File: config.mk
export PLATFORM = asap7
export DESIGN_NAME = phase_frame_deserializer
export DESIGN_NICKNAME = d
export VERILOG_FILES = /design/src/rtl/phase_frame_deserializer.sv
export SDC_FILE = /design/constraint.sdc
export NUM_CORES = 1
export LEC_CHECK = 0
export BUFFER_PORTS_ARGS = -buffer_cell BUFx2_ASAP7_75t_R
export CAP_MARGIN = 20
export CORE_MARGIN = 1
export CORE_UTILIZATION = 40
export CORNER = WC
export CTS_BUF_LIST = BUFx8_ASAP7_75t_R
export DETAILED_ROUTE_END_ITERATION = 10
export GPL_ROUTABILITY_DRIVEN = 0
export GPL_TIMING_DRIVEN = 0
export SLEW_MARGIN = 20
export SYNTH_ARGS = -nofsm -noshare
export SYNTH_HDL_FRONTEND = slang
export SYNTH_SLANG_ARGS = --single-unit
File: constraint.sdc
# times in ps, capacitances in fF
create_clock -name clk -period 467 [get_ports clk]
set_input_delay 116.75 -clock clk [delete_from_list [all_inputs] [get_ports clk]]
set_output_delay 116.75 -clock clk [all_outputs]
set_load 2 [all_outputs]
File: src/rtl/phase_frame_deserializer.sv
`default_nettype none
// ============================================================================
// Module   : phase_frame_deserializer
// Brief    : Serial-to-parallel front end for the ONN phase path. Hunts for
//            SYNC_PAT, shifts in N_PHASE words of PHASE_W bits (MSB first)
//            and publishes the packed frame over a valid/ready handshake.
//            Optional macro PHASE_FRAME_PARITY_EN adds a trailing even-parity
//            bit per frame; a failing frame is dropped and flagged.
// Revision : 1.0 - initial release
// ============================================================================
module phase_frame_deserializer #(
    parameter int                  PHASE_W  = 4,
    parameter int                  N_PHASE  = 15,
    parameter int                  SYNC_LEN = 8,
    parameter logic [SYNC_LEN-1:0] SYNC_PAT = 8'b1111_0000,
    parameter int                  CNT_W    = 8
) (
    input  logic                          clk,
    input  logic                          rst_n,
    input  logic                          bit_in,
    input  logic                          bit_en,
    input  logic                          phi_ready,
    input  logic                          clr_err,
    output logic [0:N_PHASE*PHASE_W-1]    phi_out,
    output logic                          phi_valid,
    output logic [CNT_W-1:0]              frame_cnt,
    output logic                          busy,
    output logic                          overrun,
    output logic                          parity_err
);

    localparam int                FRAME_BITS = N_PHASE * PHASE_W;
    localparam int                BC_W       = $clog2(FRAME_BITS);
    localparam logic [BC_W-1:0]   LAST_BIT   = BC_W'(FRAME_BITS - 1);

    typedef enum logic [1:0] {
        S_HUNT = 2'd0,
        S_RECV = 2'd1,
        S_PAR  = 2'd2
    } state_t;

    state_t                  state;
    logic [SYNC_LEN-1:0]     sync_sr;
    logic [BC_W-1:0]         bit_cnt;
    logic [0:FRAME_BITS-1]   payload;

    logic [SYNC_LEN-1:0]     w_sync_next;
    logic [0:FRAME_BITS-1]   w_shift;
    logic [0:FRAME_BITS-1]   w_frame;
    logic                    w_done;
    logic                    w_can_load;

    // Next values of the shifters: sync enters at the LSB, payload fills
    // toward the high index so the first payload bit ends up at index 0.
    assign w_sync_next = {sync_sr[SYNC_LEN-2:0], bit_in};
    assign w_shift     = {payload[1:FRAME_BITS-1], bit_in};
    assign w_can_load  = !phi_valid || phi_ready;

`ifdef PHASE_FRAME_PARITY_EN
    logic w_par_ok;
    logic perr_r;

    // Frame completes on the parity bit; even parity over the stored payload.
    assign w_par_ok   = (bit_in == ^payload);
    assign w_done     = bit_en && (state == S_PAR) && w_par_ok;
    assign w_frame    = payload;
    assign parity_err = perr_r;
`else
    // Frame completes on the last payload bit; publish the shifted-in word.
    assign w_done     = bit_en && (state == S_RECV) && (bit_cnt == LAST_BIT);
    assign w_frame    = w_shift;
    assign parity_err = 1'b0;
`endif

    // Control FSM plus registered output/handshake/error state.
    always_ff @(posedge clk or negedge rst_n) begin
        if (!rst_n) begin
            state     <= S_HUNT;
            sync_sr   <= '0;
            bit_cnt   <= '0;
            payload   <= '0;
            phi_out   <= '0;
            phi_valid <= 1'b0;
            frame_cnt <= '0;
            busy      <= 1'b0;
            overrun   <= 1'b0;
`ifdef PHASE_FRAME_PARITY_EN
            perr_r    <= 1'b0;
`endif
        end else begin
            // Consumer accept; a publish below in the same cycle overrides.
            if (phi_valid && phi_ready) begin
                phi_valid <= 1'b0;
            end

            // Clear first so that a same-cycle set event takes priority.
            if (clr_err) begin
                overrun <= 1'b0;
`ifdef PHASE_FRAME_PARITY_EN
                perr_r  <= 1'b0;
`endif
            end

            if (w_done) begin
                if (w_can_load) begin
                    phi_out   <= w_frame;
                    phi_valid <= 1'b1;
                    frame_cnt <= frame_cnt + 1'b1;
                end else begin
                    overrun   <= 1'b1;
                end
            end

            if (bit_en) begin
                case (state)
                    S_HUNT: begin
                        if (w_sync_next == SYNC_PAT) begin
                            state   <= S_RECV;
                            busy    <= 1'b1;
                            sync_sr <= '0;
                            bit_cnt <= '0;
                        end else begin
                            sync_sr <= w_sync_next;
                        end
                    end
                    S_RECV: begin
                        payload <= w_shift;
                        if (bit_cnt == LAST_BIT) begin
                            bit_cnt <= '0;
`ifdef PHASE_FRAME_PARITY_EN
                            state   <= S_PAR;
`else
                            state   <= S_HUNT;
                            busy    <= 1'b0;
`endif
                        end else begin
                            bit_cnt <= bit_cnt + 1'b1;
                        end
                    end
`ifdef PHASE_FRAME_PARITY_EN
                    S_PAR: begin
                        state <= S_HUNT;
                        busy  <= 1'b0;
                        if (!w_par_ok) begin
                            perr_r <= 1'b1;
                        end
                    end
`endif
                    default: begin
                        state <= S_HUNT;
                        busy  <= 1'b0;
                    end
                endcase
            end
        end
    end

endmodule
`default_nettype wire

==> Word level (Yosys, flattened, before mapping) <==
Cells that the tools add are included.
{ "classes": {"addsub": 2, "n_mul": 0, "n_div": 0, "order_cmp": 0, "eq_ne": 5, "shifts": 0, "mux": 16, "bitwise_logic": 0, "n_reduce_logical": 12} }
{ "op_table": {"columns": ["cell", "n"], "rows": [
  ["6-bit 2-to-1 mux", 2],
  ["6-bit case mux with 2 select lines", 1],
  ["8-bit by 1-bit adder with 8-bit output (second input constant)", 1],
  ["8-bit equality test (second input constant)", 1],
  ["1-bit 2-to-1 mux", 8],
  ["7-bit 2-to-1 mux", 1],
  ["6-bit by 1-bit adder with 6-bit output (second input constant)", 1],
  ["6-bit equality test (second input constant)", 1],
  ["2-bit AND reduction", 3],
  ["3-bit AND reduction", 2],
  ["2-bit 2-to-1 mux", 2],
  ["2-bit case mux with 2 select lines", 1],
  ["1-bit logical AND", 3],
  ["2-bit by 1-bit equality test with 1-bit output (second input constant)", 1],
  ["2-bit logical NOT", 1],
  ["2-bit by 1-bit inequality test with 1-bit output (second input constant)", 1],
  ["2-bit inequality test (second input constant)", 1],
  ["1-bit case mux with 2 select lines", 1],
  ["2-bit nonzero test", 1],
  ["1-bit logical NOT", 1],
  ["1-bit logical OR", 1]
]} }
{ "totals": {"ff_bits": 145, "latchBits": 0, "ram_bits": 0, "rom_bits": 0, "input_bits": 6, "word_cells": 44, "memories": 0} }

==> Logic depth before layout (Yosys ltp) <==
Gate-level depths: netlist of run 1.
{ "logic_depth": {"ltp_word": 4, "depth_mapped": 6} }

==> Least setup slack after synthesis of run 1 <==
OpenSTA, ideal clock, no wires.
{ "synth_path": {"path_kind": "register to register", "from": "register bit_cnt[0]", "to": "register frame_cnt[6]", "setup_ps": 34.3, "arrival_time_ps": 393.3, "required_ps": 432.7, "path_slack_ps": 39.4, "path_stages_with_launch": 7, "path_buffers": 2, "path_cell_list": "DFFASRHQNx1 > OR2x2 > OR5x1 > BUFx3 > BUFx3 > OR3x1 > XNOR2x2"} }
{ "synth_between": {"elab_chain_cells": 3} }
{ "synth_lines": {"columns": ["element", "line", "source"], "rows": [
  ["from (decl)", "44", "logic [BC_W-1:0] bit_cnt;"],
  ["from (signal assigned)", "137", "bit_cnt <= bit_cnt + 1'b1;"],
  ["6-bit equality test", "70", "assign w_done = bit_en && (state == S_RECV) && (bit_cnt == LAST_BIT);"],
  ["1-bit logical AND", "70", null],
  ["2-bit AND reduction (no line)", null, null],
  ["to (signal assigned)", "108", "frame_cnt <= frame_cnt + 1'b1;"],
  ["to (decl)", "26", "output logic [CNT_W-1:0] frame_cnt,"]
]} }
Every way passes these cells.
A chain may end at the register's enable or synchronous reset.

==> reports/qor.yml, run 1 <==
period_share: 0.990
power_frac_seq: 0.407
die-area_sq_um: 304
die_x_microns: 17.4
pwr-share-clk: 0.193
core_sq_um: 233
die_h_microns: 17.4
pwr_density_cell_nw_per_um2: 10300
crit_type: "register to register"
m2Wirelength_microns: 762
ys_seq_area_frac: 0.569
place_hpwl_microns: 1280
h-tree-depth: 4
root_buffer: "BUFx8"
first_global_vias: 5930
syn_inst: 643
m3_length_microns: 839
routed_wl_microns: 1800
sw_frac_of_total: 0.335
cts_buffers: 17
drt_iter0_drc: 157
yosys.area.top_type_share: 0.569
max_clock_freq_ghz: 2.16
power_switching_uw: 402
ant_nets: 0
final_util: 0.498
core.rowCount: 56
nets: 891
cts_tree: "done"
finClkSkew_ps: 7.26
drv_cap: 0
finalHoldViolCount: 0
ys_seq_elements: 143
clock_latency_ps: 90
syn_to_final_growth_pct: 21.8
routedWlPerCell_microns: 1.78
drc_errors: 0
portBuffers: 76
path_clk_slew_ps: 26
grt_max_degree: 53
vias_per_cell: 6.47
synth_top_area_cell: "DFFASRHQNx1"
vias: 6535
hold_path.class: "input pin to register"
required_ps: 524
drive_gt1_frac: 0.326
dpl_worst_slack_ps: -4.32
wl_m4_microns: 160
status: "finished clean"
start_util: 0.409
clockBufferDepth: 2
grt_pass1_wl_microns: 2930
tightest_slew_ps: 122
cp_max_fo: 10
grt_usage: 0.0742
ioPinCount: 78
antenna_cells: 0
yosys_warnings: 1
endpoint_kind: "register"
yosys.cell_types.count: 25
final-setup-viol-count: 0
clock-sinks: 143
worstSetupStartpointType: "register"
dr.pass1.iters: 4
ir_worst_vdd_v: 0.00321
syn_area_per_cell_sq_um: 0.148
setup_ws_ps: 4.49
synthesis.area_sq_um: 95.2
layout_min_cycle_time_ps: 463
combinationalPowerShare: 0.399
p_leak_uw: 1.11
synthTopCellsByArea: "DFFASRHQNx1 57%, OA21x2 13%, OR4x1 7.3%, INVx1 6.3%, OR3x1 5.7%"
rsz0062_at_grt: "true"
maxSlewHeadroom: 0.619
hold_buffers: 0
slew_viol_final: 0
cp.arrival_ps: 519
intPower_uw: 795
overflow: 0
[cell type report]
type / instances / area (sq um)
Timing Repair Buffer: 81 / 6.74
Clock inverter: 11 / 0.787
Clock buffer: 21 / 3.67
Sequential cell: 143 / 54.2
Fill cell: 1308 / 117
Buffer: 50 / 3.72
Tie cell: 144 / 6.30
Multi-Input combinational cell: 309 / 31.2
Tap cell: 112 / 3.27
Inverter: 139 / 6.09
[through the flow]
stage	area (sq um)	setup TNS, ps	hold WS [ps]	instances	power [uW]
6_report	116	0	35.7	1010	1200
5_1_grt	116	-289	31.4	1010	1240
4_1_cts	116	0	33.3	1007	1200
3_5_place_dp	111	-4.32	82.1	975	972
3_3_place_gp	110	-13694	84.0	973	970
2_1_floorplan	101	0	78.8	785	847
[cell families (layout without fill, tap and decap cells)]
logic type	Yosys count	count (layout)	synth area share
buffers and inverters	189	302	0.103
AND/OR/NAND/NOR	161	161	0.160
flip-flops	143	143	0.569
AO/OA/AOI/OAI	140	140	0.153
XOR/XNOR	8	8	0.0141
other	2	144	0.000919
[synth_stat cells]
| cell | instances |
|---|---|
| NAND2x1 | 5 |
| XNOR2x1 | 4 |
| AND3x1 | 7 |
| INVx1 | 138 |
| OR4x1 | 68 |
| DFFASRHQNx1 | 143 |
| BUFx3 | 2 |
| AO21x1 | 7 |
| OR5x1 | 3 |
| OR2x2 | 1 |
| XNOR2x2 | 4 |
| BUFx2 | 48 |
| OR3x1 | 62 |
| TIELOx1 | 1 |
| AO221x1 | 4 |
| TIEHIx1 | 1 |
| OAI22x1 | 3 |
| INVx2 | 1 |
| OAI21x1 | 3 |
| AOI21x1 | 2 |
| AND4x1 | 4 |
| OA21x2 | 121 |
| AND2x2 | 5 |
| NOR2x1 | 5 |
| AND5x1 | 1 |
[flip-flops by register name, indices dropped and copies added (netlist names)]
register	flops
phi_out	60
payload	59
frame_cnt	8
sync_sr	7
bit_cnt	6
busy	1
overrun	1
phi_valid	1
[critical path: stages (launching register included)]
cell	delay, ps
DFFASRHQNx1	112
INVx2	43
AND2x2	60
AND4x1	52
BUFx2	56
BUFx2	62
OA21x2	41
[repair_timing]
action,in CTS,in global routing
gates resized for setup,0,3
setup buffers,0,3
endpoints found under the setup margin,0,63
[path summary, 6_finish.rpt]
kind	end	startpoint	cells past startpoint	slack, ps
min	overrun	clr_err	2	36
max	phi_out[23]	busy	6	4
max reg2reg	phi_out[23]	busy	6	4
min reg2reg	overrun	overrun	1	84
min in group asynchronous	phi_out[31]	rst_n	1	37
max in group asynchronous	sync_sr[3]	rst_n	3	254
[power groups by stage]
stage,combinational (uW),clock [uW],sequential [uW]
finish,478,231,488
global route,508,242,493
CTS,478,234,490
detailed placement,476,0,496
global placement,473,0,497
floorplan,356,0,491
[placed cells by master, fill, tap and decap left out, types with 7 or more instances in the layout]
cell type and n:
TIEHIx1 143, BUFx8 22, DFFASRHQNx1 143, OA21x2 121
OR3x1 62, BUFx2 123, AO21x1 7, AND3x1 7
OR4x1 68, INVx1 140
[routing by layer]
metal | up-vias | share of wire | track usage
M1 | 2461 | - | -
M2 | 3705 | 0.42 | 0.182
M3 | 319 | 0.47 | 0.140
M4 | 50 | 0.089 | 0.0280
M5 | 0 | 0.022 | 0.0168
M6 | 0 | 0 | 0
M7 | - | 0 | 0
No activity file was read; power rests on OpenSTA's default activity.
==> inputs of run 2 (changes only) <==
Settings changed: GPL_TIMING_DRIVEN 0 to 1, RECOVER_POWER from default to 100.
==> reports/qor.yml, run 2 (synthesized netlist as in run 1, its figures left out) <==
m3_length_microns: 862
vias: 6534
final-setup-viol-count: 0
ant_nets: 0
hold_path.class: "input pin to register"
clockBufferDepth: 2
cts_tree: "done"
clock-sinks: 143
largest_reg_flops: 60
status: "complete, but fails checks"
place_hpwl_microns: 1150
startpoint: "bit_cnt[1]"
first_global_vias: 5966
h-tree-depth: 4
rsz0062_at_grt: "false"
cts_buffers: 17
top_register: "phi_out"
max_clock_freq_ghz: 2.27
cp_max_fo: 15
nets: 863
cp.arrival_ps: 522
antenna_cells: 0
dr.pass1.iters: 3
period_share: 0.945
r2r_start: "bit_cnt[1]"
rr_worst_depth: 5
routedWlPerCell_microns: 1.84
grt_pass1_wl_microns: 2940
vias_per_cell: 6.65
overflow: 0
clock_latency_ps: 90
die_x_microns: 17.4
drc_errors: 0
finalHoldViolCount: 0
postCtsSetupBuffers: 0
drive_gt1_frac: 0.303
ioPinCount: 78
worstSetupStartpointType: "register"
start_util: 0.409
core.rowCount: 56
wl_m4_microns: 142
drt_iter0_drc: 210
routed_wl_microns: 1810
endpoint_kind: "register"
syn_to_final_growth_pct: 19.2
portBuffers: 76
path_clk_slew_ps: 25
die-area_sq_um: 304
hold_buffers: 0
maxSlewHeadroom: -0.276
rrSetupSlack_ps: 26
crit_path_end: "phi_out[30]"
setup_tns_ps: 0
ir_worst_vdd_v: 0.00271
root_buffer: "BUFx8"
reg_top3: "phi_out (60), payload (59), frame_cnt (8)"
layout_min_cycle_time_ps: 441
slew_viol_final: 61
post_cts_resized: 0
m2Wirelength_microns: 762
total_power_uw: 1190
grt_max_degree: 67
required_ps: 548
final_cell_mix: "143 x DFFASRHQNx1, 143 x TIEHIx1, 141 x INVx1"
pwr_density_cell_nw_per_um2: 10400
core_sq_um: 233
die_h_microns: 17.4
p_leak_uw: 1.06
drv_cap: 0
finClkSkew_ps: 6.06
tightest_slew_ps: 408
violations: "slew limit"
timing.rr.end: "phi_out[30]"
grt_usage: 0.0742
crit_type: "register to register"
==> run 2: cell count changes in the layout (fill, tap and decap cells not counted), sizes merged <==
cell  previous run  this run
BUF            152       122
INV            150       152
==> run 2: cell type report <==
class / instances / area [sq um]
Timing Repair Buffer: 103 / 8.31
Fill cell: 1264 / 119
Clock buffer: 19 / 3.32
Clock inverter: 13 / 0.889
Multi-Input combinational cell: 309 / 31.2
Tap cell: 112 / 3.27
Tie cell: 144 / 6.30
Sequential cell: 143 / 54.2
Inverter: 139 / 6.09
==> run 2: layer usage <==
layer | track usage | share of wire | vias up
M7 | 0 | 0 | -
M2 | 0.178 | 0.42 | 3795
M3 | 0.143 | 0.48 | 283
M5 | 0.0186 | 0.023 | 0
M6 | 0 | 0 | 0
M4 | 0.0257 | 0.078 | 54
M1 | - | - | 2402
==> run 2: worst min-delay path by stage <==
stage / to / startpoint / slack [ps] / cells past startpoint
after floorplan: sync_sr[6] / sync_sr[6] / 79 / 1
after global placement: overrun / overrun / 84 / 1
after detailed placement: overrun / overrun / 85 / 1
after CTS: overrun / clr_err / 33 / 2
after global routing: overrun / clr_err / 33 / 2
final: overrun / clr_err / 36 / 2
==> run 2: stage by stage <==
step                area [sq um]  setup slack (ps)  cells  utilization  hold WS (ps)
floorplan                    101              39.4    785            -          78.8
global route                 114              9.09    982        0.488          33.1
detailed placement           109              27.0    948        0.469          84.7
finish                       114              25.7    982        0.488          35.8
global placement             109              32.8    948        0.469          83.7
CTS                          113              22.7    980        0.487          33.5
==> run 2: where the power goes <==
group | internal (uW) | switching (uW) | total (uW)
Sequential | 445 | 41.1 | 487
Combinational | 223 | 255 | 478
Clock | 115 | 106 | 221
Total | 783 | 402 | 1190
==> run 2: critical path: stages (launching register included) <==
cell	delay, ps
DFFASRHQNx1	92
OR2x2	44
OR5x1	119
BUFx2	80
OR4x1	67
OA21x2	29
